===== src/rtl/router_pkg.sv =====
// Shared types and constants for the router input channel.
package router_pkg;

  localparam int unsigned DEFAULT_DATA_W = 64;

  // Virtual channel indices, selected by cycle polarity
  localparam logic VC_EVEN = 1'b0;
  localparam logic VC_ODD  = 1'b1;

  typedef logic [DEFAULT_DATA_W-1:0] flit_t;

endpackage


===== src/rtl/router_vc_fifo.sv =====
// Single virtual-channel FIFO: DEPTH entries, combinational head/full/empty.
module router_vc_fifo #(
  parameter int unsigned DATA_W = 64,
  parameter int unsigned DEPTH  = 1
) (
  input  logic                           clk,
  input  logic                           reset,
  input  logic                           push,
  input  logic                           pop,
  input  logic [DATA_W-1:0]              push_data,
  output logic [DATA_W-1:0]              head_c,
  output logic [$clog2(DEPTH+1)-1:0]     count,
  output logic                           full_c,
  output logic                           empty_c
);

  localparam int unsigned PTR_W = (DEPTH > 1) ? $clog2(DEPTH) : 1;
  localparam int unsigned CNT_W = $clog2(DEPTH + 1);

  logic [DATA_W-1:0] mem [DEPTH];
  logic [PTR_W-1:0]  wr_ptr;
  logic [PTR_W-1:0]  rd_ptr;
  logic              push_ok;
  logic              pop_ok;

  // Pointer advance with wrap at DEPTH (also correct for DEPTH == 1)
  function automatic logic [PTR_W-1:0] next_ptr(input logic [PTR_W-1:0] p);
    return (p == PTR_W'(DEPTH - 1)) ? '0 : p + PTR_W'(1);
  endfunction

  // Status and qualified handshakes
  always_comb begin
    full_c  = (count == CNT_W'(DEPTH));
    empty_c = (count == '0);
    push_ok = push && !full_c;
    pop_ok  = pop && !empty_c;
    head_c  = mem[rd_ptr];
  end

  // Pointer and occupancy state
  always_ff @(posedge clk) begin
    if (!reset) begin
      wr_ptr <= '0;
      rd_ptr <= '0;
      count  <= '0;
    end else begin
      if (push_ok) wr_ptr <= next_ptr(wr_ptr);
      if (pop_ok)  rd_ptr <= next_ptr(rd_ptr);
      case ({push_ok, pop_ok})
        2'b10:   count <= count + CNT_W'(1);
        2'b01:   count <= count - CNT_W'(1);
        default: count <= count;
      endcase
    end
  end

  // Storage; contents are don't-care after reset
  always_ff @(posedge clk) begin
    if (push_ok) mem[wr_ptr] <= push_data;
  end

endmodule


===== src/rtl/router_input_channel.sv =====
// Router input port with two polarity-alternating virtual channels.
// Optional simulation checks: define ROUTER_INPUT_CHANNEL_ASSERT_EN.
module router_input_channel #(
  parameter int unsigned DATA_W = router_pkg::DEFAULT_DATA_W,
  parameter int unsigned DEPTH  = 1
) (
  input  logic              clk,
  input  logic              reset,
  input  logic              polarity,
  input  logic              send,
  input  logic              blocked,
  input  logic [DATA_W-1:0] data_in,
  output logic              ready,
  output logic [DATA_W-1:0] data_out
);

  import router_pkg::*;

  localparam int unsigned CNT_W = $clog2(DEPTH + 1);

  logic              push_even, push_odd;
  logic              pop_even,  pop_odd;
  logic [DATA_W-1:0] head_even, head_odd;
  logic [CNT_W-1:0]  cnt_even,  cnt_odd;
  logic              full_even, full_odd;
  logic              empty_even, empty_odd;

  router_vc_fifo #(.DATA_W(DATA_W), .DEPTH(DEPTH)) u_vc_even (
    .clk(clk), .reset(reset), .push(push_even), .pop(pop_even),
    .push_data(data_in), .head_c(head_even), .count(cnt_even),
    .full_c(full_even), .empty_c(empty_even)
  );

  router_vc_fifo #(.DATA_W(DATA_W), .DEPTH(DEPTH)) u_vc_odd (
    .clk(clk), .reset(reset), .push(push_odd), .pop(pop_odd),
    .push_data(data_in), .head_c(head_odd), .count(cnt_odd),
    .full_c(full_odd), .empty_c(empty_odd)
  );

  // Link writes VC[polarity], switch reads VC[~polarity]
  always_comb begin
    push_even = 1'b0;
    push_odd  = 1'b0;
    pop_even  = 1'b0;
    pop_odd   = 1'b0;
    ready     = 1'b0;
    data_out  = '0;
    if (polarity == VC_EVEN) begin
      ready     = reset && !full_even;
      push_even = send && ready;
      pop_odd   = reset && !blocked && !empty_odd;
      if (reset && (cnt_odd != '0)) data_out = head_odd;
    end else begin
      ready     = reset && !full_odd;
      push_odd  = send && ready;
      pop_even  = reset && !blocked && !empty_even;
      if (reset && (cnt_even != '0)) data_out = head_even;
    end
  end

`ifdef ROUTER_INPUT_CHANNEL_ASSERT_EN
  // Simulation-only protocol and occupancy checks
  always @(posedge clk) begin
    if (reset === 1'b1) begin
      if ($isunknown({polarity, send, blocked}))
        $error("router_input_channel: X on polarity/send/blocked");
      else if (send && !ready)
        $error("router_input_channel: flit dropped, data_in=%h", data_in);
      if ((cnt_even > CNT_W'(DEPTH)) || (cnt_odd > CNT_W'(DEPTH)))
        $fatal(1, "router_input_channel: VC count overflow");
      if ((pop_even && cnt_even == '0) || (pop_odd && cnt_odd == '0))
        $fatal(1, "router_input_channel: VC count underflow");
    end
  end
`else
`endif

endmodule


===== config.mk =====
export PLATFORM = ihp-sg13g2
export DESIGN_NAME = router_input_channel
export DESIGN_NICKNAME = d
export VERILOG_FILES = /design/src/rtl/router_pkg.sv /design/src/rtl/router_vc_fifo.sv /design/src/rtl/router_input_channel.sv
export SDC_FILE = /design/constraint.sdc
export NUM_CORES = 1
export LEC_CHECK = 0
export BUFFER_PORTS_ARGS = -buffer_cell sg13g2_buf_2
export CAP_MARGIN = 20
export CORE_MARGIN = 20
export CORE_UTILIZATION = 45
export CTS_CLUSTER_DIAMETER = 30
export DETAILED_ROUTE_END_ITERATION = 10
export PLACE_DENSITY_LB_ADDON = 0.12
export SETUP_SLACK_MARGIN = 0.15
export SYNTH_ARGS = -nofsm -noshare
export SYNTH_HDL_FRONTEND = slang
export SYNTH_SLANG_ARGS = --single-unit

===== constraint.sdc =====
create_clock -name clk -period 1.35 [get_ports clk]
set_input_delay 0.0675 -clock clk [delete_from_list [all_inputs] [get_ports clk]]
set_output_delay 0.0675 -clock clk [all_outputs]
set_load 0.03 [all_outputs]

==> flow_summary.yaml, run 1 <==
grt:
  grt_antenna_before_repair: 0
  globalRouteTotalUtil: 0.0795
  grt_remaining_overflow: 0
  grt_pass1_vias: 5104
  grt_first_pass_wirelength_um: 35200
  grt_start_max_net_pins: 17
clocking:
  clock_tree.buffer_depth: 3
  cts-buffers-inserted: 49
  numClockSinks: 130
  clk_root_buffer_cell: "buf_8"
  clkLatencyLatePin_ps: 370
  clk_pin_slew_ps: 30
  h-tree-depth: 5
  cts_tree: "built"
final_layout:
  layout-drive-gt1-share: 0.268
  finalInstanceArea_um2: 15900
  antenna-diode-count: 0
  num-nets-final: 925
  area_added_between_synthesis_and_finish_pct: 45.0
yosys:
  synth_cells: 440
  synthesis.area_per_instance_um2: 24.9
  synthesis.area_um2: 11000
  synth.lib_cells_used.distinct: 19
  yosysSeqAreaShare: 0.581
  synthesis.yosys.warnings: 1
  ys_ff_latch: 130
die:
  initial_core_util: 0.466
  die_width_um: 196
  die_height_um: 196
  fp.dieArea_um2: 38400
  placement_rows: 40
  tap_cells: 0
  core_area_um2: 23500
  floorplan.io_pins: 134
route:
  topRoutingLayerUsed: "Metal4"
  avgViaCountPerCell: 5.20
  dr_drc_count: 0
  detailroute.wirelength.metal4_um: 149
  via_count: 4447
  wire_length_the_detailed_router_placed_on_metal2_um: 12400
  detail_route.wl_per_cell_um: 26.4
  ant_nets: 0
  wl_metal3_um: 10100
  finalWirelength_um: 22600
  drt_iter0_markers: 133
  drt_pass_1_iters: 4
power_and_ir_drop:
  power.static_leakage_nw: 625
  ir_worst_vdd_v: 0.0115
  pwr_density_cell_nw_per_um2: 795
sta:
  final.period_utilization: 0.982
  grt_setup_unrepaired: "yes"
  setup-violations-final: 0
  hold_viol: 0
  worst_clock_skew_ps: 6.42
  tns_ps: 0
  achievable-frequency_mhz: 754
  tightestPinTransition_ps: 249
  slew_viol_final: 0
  timing.max_slew.rel_slack: 0.901
  finalCriticalPeriod_ps: 1330
  fanout_violations: 1
status:
  failing_checks: "max-fanout violations"
  run_status: "complete, but fails checks"
setup_path:
  worstSetupStartpointType: "flop"
  timing.reg2reg.worst_path_depth: 6
  worst_ep_arrival_time_ps: 1260
  rr_startpoint: "u_vc_odd.count"
  criticalPathCategory: "reg -> out"
  end_kind: "output pin"
  crit_start: "u_vc_odd.count"
  crit_fanout: 7
  worst_ep_required_time_ps: 1280
placement:
  place.port_buffers: 133
  detailedPlacementHpwl_um: 16500
  gp_congestion: 0.543
  placement.cell_area_um2: 12800
job:
  cap_violations: 0
hold_path:
  worst_hold_path_type: "in -> reg"
  hold_depth: 5
  timing.hold.worst.start: "polarity"
## final timing paths
kind,end,slack [ps]
worst max register to register,u_vc_odd.mem[0][27],210
worst max-delay path,data_out[32],20
worst min register to register,u_vc_odd.mem[0][28],320
worst min-delay path,u_vc_even.count,130
## where the power goes
part           internal (mW)  switching (mW)
registers               6.22           0.277
logic                  0.746           0.431
clock network           3.51            1.43
total                   10.5            2.14
## layout make-up
type,instances,area (um^2)
Multi-Input combinational cell,271,3760
Tie cell,130,943
Sequential cell,130,6370
Inverter,1,5.44
Timing Repair Buffer,273,3290
Fill cell,1081,7630
Clock buffer,49,1500
Clock inverter,2,10.9
## synthesized netlist by cell type (all sizes together)
library cell	count	area (um^2)
nor3	1	16.3
tiehi	1	7.26
buf	37	818
nor2b	67	608
nor2	1	10.9
nand2b	2	23.6
o21ai	1	9.07
nand2	1	10.9
mux2	128	2320
a22oi	66	716
and2	3	27.2
inv	1	5.44
or2	1	9.07
dfrbpq	130	6370
## logic make-up (layout without fill, tap and decap cells)
group / count (synthesis) / after routing / synth area share
flops: 130 / 130 / 0.581
mux: 128 / 128 / 0.212
simple gates: 76 / 76 / 0.0644
compound gates: 67 / 67 / 0.0662
buf+inv: 38 / 325 / 0.0752
other cells: 1 / 130 / 0.000663
## sequential cells by signal, indices dropped and copies added (netlist names)
register	flops
u_vc_even.count	1
u_vc_even.mem	64
u_vc_odd.count	1
u_vc_odd.mem	64
## what timing repair did
action,4_1_cts,5_1_grt
setup buffers,6,1
resized for setup,44,14
endpoints found under the setup margin,64,78
pin swaps,26,16
endpoints found under the hold margin,130,0
hold buffers,67,0
## metrics by stage
step | hold slack, ps | worst slack (ps) | cells | total power [mW] | util
CTS | 104 | 35.7 | 855 | 12.7 | 0.671
global placement | 265 | 194 | 731 | 7.49 | 0.546
detailed placement | 268 | 180 | 731 | 7.53 | 0.546
finish | 134 | 23.7 | 856 | 12.6 | 0.675
floorplan | 197 | 493 | 569 | 7.23 | -
global route | 132 | -60.6 | 856 | 13.0 | 0.675
## worst max-delay path, stage by stage, from the launching register on
cell and delay [ps]:
dfrbpq_2 180, nor2b_2 150, buf_8 120, buf_2 120, a22oi_1 120, nor2b_1 80
buf_2 130
## cells in the final DEF, fill, tap and decap left out
cell type,instances
buf_8,48
nor2_2,1
and2_2,1
o21ai_1,1
buf_4,4
nor2b_1,66
nand2b_1,1
nand2_2,1
inv_1,3
or2_1,1
and2_1,2
nor2b_2,1
dlygate4sd3_1,67
tiehi,130
dfrbpq_2,2
nor3_2,1
a22oi_1,66
buf_16,20
buf_1,34
dfrbpq_1,128
nand2b_2,1
buf_2,149
mux2_1,128
## routing by layer
| metal | global-route usage | up-vias |
|---|---|---|
| Metal5 | 0 | - |
| Metal4 | 0.000918 | 0 |
| Metal3 | 0.131 | 27 |
| Metal2 | 0.194 | 2020 |
| Metal1 | - | 2400 |
No activity file was read; power rests on OpenSTA's default activity.
==> run 2, diff against run 1 <==
Settings changed: CORE_MARGIN 20 to unset, CORE_UTILIZATION 45 to 50.
Clock period 1.35 ns to 1.5 ns, I/O delays scaled along.
==> run 2 against run 1 <==
The flow still finishes with violations (max-fanout violations). Clock power decreased by 11%. Worst setup slack improved by 110 ps. Largest power group unchanged. Sequential power decreased by 9.8%. Combinational power decreased by 10%. Critical path depth unchanged. Clock skew decreased by 1.9 ps. Register-to-register slack improved by 140 ps. Final cell count decreased by 1.3%. First-iteration DRC count increased by 54%. Utilization increased by 7.1 points. Global-route usage increased by 0.96 points. Count of clock-buffer cells in the layout unchanged. Critical endpoint is now data_out[53].
==> flow_summary.yaml, run 2 (synthesis gave the netlist of run 1 again) <==
power_and_ir_drop:
  switching_share: 0.169
  power.static_leakage_nw: 489
  internal_power_mw: 9.43
  power.share.combinational: 0.093
  pwr_density_cell_nw_per_um2: 718
  pwr-share-seq: 0.517
  clock_power_share: 0.390
  ir_worst_vdd_v: 0.0103
  power.switching_mw: 1.92
clocking:
  numClockSinks: 130
  cts_tree: "built"
  clk_root_buffer_cell: "buf_8"
  cts-buffers-inserted: 49
  clkLatencyLatePin_ps: 360
  clk_pin_slew_ps: 30
  clock_tree.buffer_depth: 3
  h-tree-depth: 5
grt:
  globalRouteTotalUtil: 0.0892
  grt_first_pass_wirelength_um: 34100
  grt_remaining_overflow: 0
  grt_pass1_vias: 5026
  grt_antenna_before_repair: 0
  grt_start_max_net_pins: 17
sta:
  timing.max_slew.rel_slack: 0.896
  fanout_violations: 1
  finalCriticalPeriod_ps: 1370
  setup-violations-final: 0
  achievable-frequency_mhz: 732
  worst_clock_skew_ps: 4.48
  hold_ws_ps: 67.5
  slew_viol_final: 0
  hold_viol: 0
  grt_setup_unrepaired: "yes"
  tightestPinTransition_ps: 260
  tns_ps: 0
  final.period_utilization: 0.911
  worst_slack_ps: 134
final_layout:
  layout_common_cells: "140 x buf_2, 130 x tiehi, 128 x mux2_1, 128 x dfrbpq_1, 68 x dlygate4sd3_1"
  final_common_cell: "buf_2"
  area_added_between_synthesis_and_finish_pct: 44.3
  num-nets-final: 914
  finalInstanceArea_um2: 15800
  antenna-diode-count: 0
  reg.largest.list: "u_vc_even.mem x64, u_vc_odd.mem x64"
  layout-drive-gt1-share: 0.263
  finish.cell_count_without_fillers: 845
hold_path:
  worst_hold_path_type: "in -> reg"
  hold_depth: 3
  min_to: "u_vc_even.count"
  timing.hold.worst.start: "reset"
status:
  run_status: "complete, but fails checks"
  failing_checks: "max-fanout violations"
die:
  initial_core_util: 0.518
  floorplan.io_pins: 134
  die_width_um: 183
  die_height_um: 183
  core_area_um2: 21200
  placement_rows: 38
  tap_cells: 0
  fp.dieArea_um2: 33500
placement:
  place.port_buffers: 133
  dp_cells: 718
  pre_cts_slack_ps: 334
  detailedPlacementHpwl_um: 15700
  gp_congestion: 0.537
  placement.cell_area_um2: 12700
route:
  wl_metal3_um: 9480
  ant_nets: 0
  finalWirelength_um: 22100
  via_count: 4467
  dr_drc_count: 0
  wire_length_the_detailed_router_placed_on_metal2_um: 12100
  detail_route.wl_per_cell_um: 26.1
  detailroute.wirelength.metal4_um: 514
  avgViaCountPerCell: 5.29
  drt_pass_1_iters: 4
  drt_iter0_markers: 205
setup_path:
  regToRegSetupSlack_ps: 350
  rr_endpoint: "u_vc_odd.mem[0][50]"
  criticalPathCategory: "reg -> out"
  worstSetupStartpointType: "flop"
  timing.reg2reg.worst_path_depth: 5
  crit_fanout: 5
  worst_ep_required_time_ps: 1420
  end_kind: "output pin"
  rr_startpoint: "u_vc_odd.count"
  worst_ep_arrival_time_ps: 1290
job:
  cap_violations: 0
[run 2: critical path, stage by stage, from the launching register on]
cell and delay (ps):
dfrbpq_2 190, nor2b_2 200, buf_8 130, buf_8 70, a22oi_1 80, nor2b_1 100, buf_2 150
[run 2: timing repair]
item / 4_1_cts / 5_1_grt
hold buffers: 68 / 0
endpoints found under the hold margin: 130 / 0
pin swaps: 5 / 40
resized for setup: 37 / 26
setup buffers: 4 / 4
setup endpoints to repair: 56 / 59
[run 2: how the worst max path moves through the flow]
stage / start / to / slack, ps / cells after the start
detailed placement: u_vc_odd.count / data_out[36] / 330 / 6
global route: u_vc_odd.count / data_out[53] / 60 / 6
global placement: reset / u_vc_even.mem[0][25] / 310 / 6
floorplan: u_vc_even.count / data_out[2] / 640 / 5
finish: u_vc_odd.count / data_out[53] / 130 / 6
CTS: u_vc_odd.count / data_out[16] / 140 / 6
[run 2: layer usage]
layer | up-vias | track usage | part of all wire
Metal1 | 2372 | - | -
Metal2 | 2031 | 0.227 | 0.55
Metal3 | 64 | 0.139 | 0.43
Metal4 | 0 | 0.00107 | 0.023
Metal5 | - | 0 | 0
[run 2: final cells by class]
class | instances | area, um^2
clock buffer | 49 | 1500
clock inverter | 2 | 10.9
fill | 862 | 5360
inverter | 1 | 5.44
multi-input combinational | 271 | 3760
sequential | 130 | 6370
tie | 130 | 943
timing repair buffer | 262 | 3210
[run 2: power by group through the flow]
stage	logic (mW)	clock network [mW]	registers [mW]
detailed placement	0.885	0	5.89
global placement	0.864	0	5.86
finish	1.06	4.42	5.86
floorplan	0.716	0	5.79
CTS	1.03	4.46	5.86
global route	1.15	4.65	5.91
[run 2: metrics by stage]
stage,util,power (mW)
2_1_floorplan,-,6.50
3_3_place_gp,0.601,6.72
3_5_place_dp,0.601,6.77
4_1_cts,0.734,11.4
5_1_grt,0.747,11.7
6_report,0.747,11.3
==> run 3, diff against run 2 <==
Settings changed: ABC_AREA set to 1, GPL_ROUTABILITY_DRIVEN set to 1.
==> run 3 against run 2 <==
Largest cell class unchanged. The flow still finishes with violations (max-fanout violations). Critical path depth increased by 1. Highest routed layer is now Metal5. Critical path type unchanged. Clock skew about the same. Worst hold slack got worse by 29 ps. Cell area increased by 9.4%. Worst setup slack improved by 78 ps. Power decreased by 3.9%.
==> flow_summary.yaml, run 3 <==
clocking:
  cts-buffers-inserted: 49
  clk_pin_slew_ps: 20
  clk_root_buffer_cell: "buf_8"
  clkLatencyLatePin_ps: 370
  numClockSinks: 130
  clock_tree.buffer_depth: 3
  cts_tree: "built"
  h-tree-depth: 5
power_and_ir_drop:
  power.static_leakage_nw: 526
  internal_power_mw: 8.99
  post-layout-total-power_mw: 10.9
  ir_worst_vdd_v: 0.0269
  switching_share: 0.176
  power.switching_mw: 1.92
  pwr_density_cell_nw_per_um2: 631
  pwr-share-seq: 0.516
  power.share.combinational: 0.078
  clock_power_share: 0.406
sta:
  setup-violations-final: 0
  timing.max_slew.rel_slack: 0.889
  fanout_violations: 1
  worst_clock_skew_ps: 4.48
  tightestPinTransition_ps: 280
  grt_setup_unrepaired: "yes"
  tns_ps: 0
  worst_slack_ps: 212
  final.period_utilization: 0.859
  finalCriticalPeriod_ps: 1290
  achievable-frequency_mhz: 776
  hold_ws_ps: 38.9
  hold_viol: 0
  slew_viol_final: 0
grt:
  grt_remaining_overflow: 0
  grt_first_pass_wirelength_um: 39300
  globalRouteTotalUtil: 0.0946
  grt_start_max_net_pins: 17
  grt_pass1_vias: 6408
  grt_antenna_before_repair: 0
placement:
  detailedPlacementHpwl_um: 18600
  placement.cell_area_um2: 13900
  dp_cells: 1083
  pre_cts_slack_ps: 312
  gp_congestion: 0.541
  place.port_buffers: 133
final_layout:
  finish.utilization: 0.742
  layout-drive-gt1-share: 0.194
  area_added_between_synthesis_and_finish_pct: 44.5
  num-nets-final: 1278
  finish.cell_count_without_fillers: 1209
  reg.largest.list: "u_vc_even.mem x64, u_vc_odd.mem x64"
  layout_common_cells: "432 x nand2_1, 130 x tiehi, 128 x dfrbpq_1, 110 x buf_2, 74 x buf_1"
  finalInstanceArea_um2: 17300
  antenna-diode-count: 0
  final_common_cell: "nand2_1"
route:
  avgViaCountPerCell: 5.06
  detail_route.wl_per_cell_um: 21.3
  detailroute.wirelength.metal4_um: 737
  topRoutingLayerUsed: "Metal5"
  drt_iter0_markers: 275
  dr_drc_count: 0
  wire_length_the_detailed_router_placed_on_metal2_um: 14000
  finalWirelength_um: 25800
  drt_pass_1_iters: 4
  wl_metal3_um: 11000
  via_count: 6114
  ant_nets: 0
die:
  floorplan.io_pins: 134
  die_height_um: 190
  core_area_um2: 23300
  fp.dieArea_um2: 36000
  initial_core_util: 0.514
  placement_rows: 40
  tap_cells: 0
  die_width_um: 190
yosys:
  synth.top_cells.by_count: "449 x nand2_1, 130 x dfrbpq_1, 65 x nand3_1"
  synth_largest_area_cell: "dfrbpq_1"
  yosysSeqAreaShare: 0.532
  yosys.area.top_type_share: 0.532
  synth.top_cells.by_area: "dfrbpq_1 53%, nand2_1 27%, nand4_1 5.8%"
  synthesis.area_per_instance_um2: 15.1
  yosys_most_used_dff: "dfrbpq_1"
  cell_with_the_most_instances_after_synthesis: "nand2_1"
  synth_cells: 792
  synth.lib_cells_used.distinct: 18
  ys_ff_latch: 130
  synthesis.area_um2: 12000
  synthesis.yosys.warnings: 1
setup_path:
  timing.reg2reg.worst_path_depth: 7
  criticalPathCategory: "reg -> out"
  crit_fanout: 8
  crit_start: "u_vc_odd.count"
  chain_of_cells_forming_the_critical_path: "nand2b_1 > nor2_2 > buf_8 > buf_8 > nand2_1 > nand2_1 > buf_2"
  end_kind: "output pin"
  capture_point_of_the_critical_path: "data_out[48]"
  cpMaxStageDelayCell: "dfrbpq_2"
  worstSetupStartpointType: "flop"
  rr_endpoint: "u_vc_odd.mem[0][17]"
  regToRegSetupSlack_ps: 310
  rr_startpoint: "u_vc_odd.count"
  cpPeakStageDelay_ps: 190
  worst_ep_arrival_time_ps: 1210
  worst_ep_required_time_ps: 1420
status:
  run_status: "complete, but fails checks"
  failing_checks: "max-fanout violations"
job:
  cap_violations: 0
hold_path:
  worst_hold_path_type: "in -> reg"
  hold_depth: 4
==> run 3: cell count changes in the layout (fill, tap and decap cells not counted), moves of 8 or more <==
cell     change
nand2_1    +432
mux2_1     -128
a22oi_1     -66
nand3_1     +65
nor2b_1     -65
nand4_1     +64
buf_1       +44
buf_2       -30
buf_8       +24
nand2_2     +18
buf_4        +8
==> run 3: timing repair <==
item / in CTS / in global routing
pin swaps: 1 / 2
setup buffers: 2 / 6
hold buffers: 67 / 0
endpoints found under the setup margin: 62 / 61
hold endpoints to repair: 130 / 0
resized for setup: 27 / 93
==> run 3: critical path, delay by kind of cell (launching register included) <==
kind | cells | cell delay, ps
simple gates | 4 | 330
flops | 1 | 190
buf+inv | 3 | 330
==> run 3: metal layers <==
layer   track usage  up-vias
Metal2        0.237     2611
Metal3        0.151      139
Metal4            0        2
Metal5            0        -
Metal1            -     3362
==> run 3: cells by family after synthesis <==
logic type | count (synthesis) | share of synthesized area
other | 1 | 0.000606
AO/OA/AOI/OAI | 5 | 0.00409
AND/OR/NAND/NOR | 588 | 0.387
flip-flops | 130 | 0.532
buffers and inverters | 68 | 0.0761
==> run 3: cell type report <==
class	instances	area (um^2)
flip-flops and latches	130	6370
fillers	1049	6000
multi-input cells	593	4750
repair buffers	302	3700
clock buffers	49	1500
tie cells	130	943
inverters	3	16.3
clock inverters	2	10.9
==> run 3: power by group through the flow <==
stage	Combinational, mW	Clock (mW)	Sequential, mW
3_3_place_gp	0.669	0	5.65
5_1_grt	0.953	4.65	5.67
6_report	0.845	4.43	5.63
4_1_cts	0.804	4.47	5.63
3_5_place_dp	0.686	0	5.66
2_1_floorplan	0.505	0	5.59
==> run 3: worst min-delay path by stage <==
stage	endpoint	startpoint	slack [ps]
2_1_floorplan	u_vc_odd.mem[0][54]	data_in[54]	180
3_3_place_gp	u_vc_odd.mem[0][3]	data_in[3]	260
3_5_place_dp	u_vc_odd.mem[0][37]	data_in[37]	260
4_1_cts	u_vc_odd.count	polarity	4
5_1_grt	u_vc_even.count	polarity	40
6_report	u_vc_even.count	polarity	40
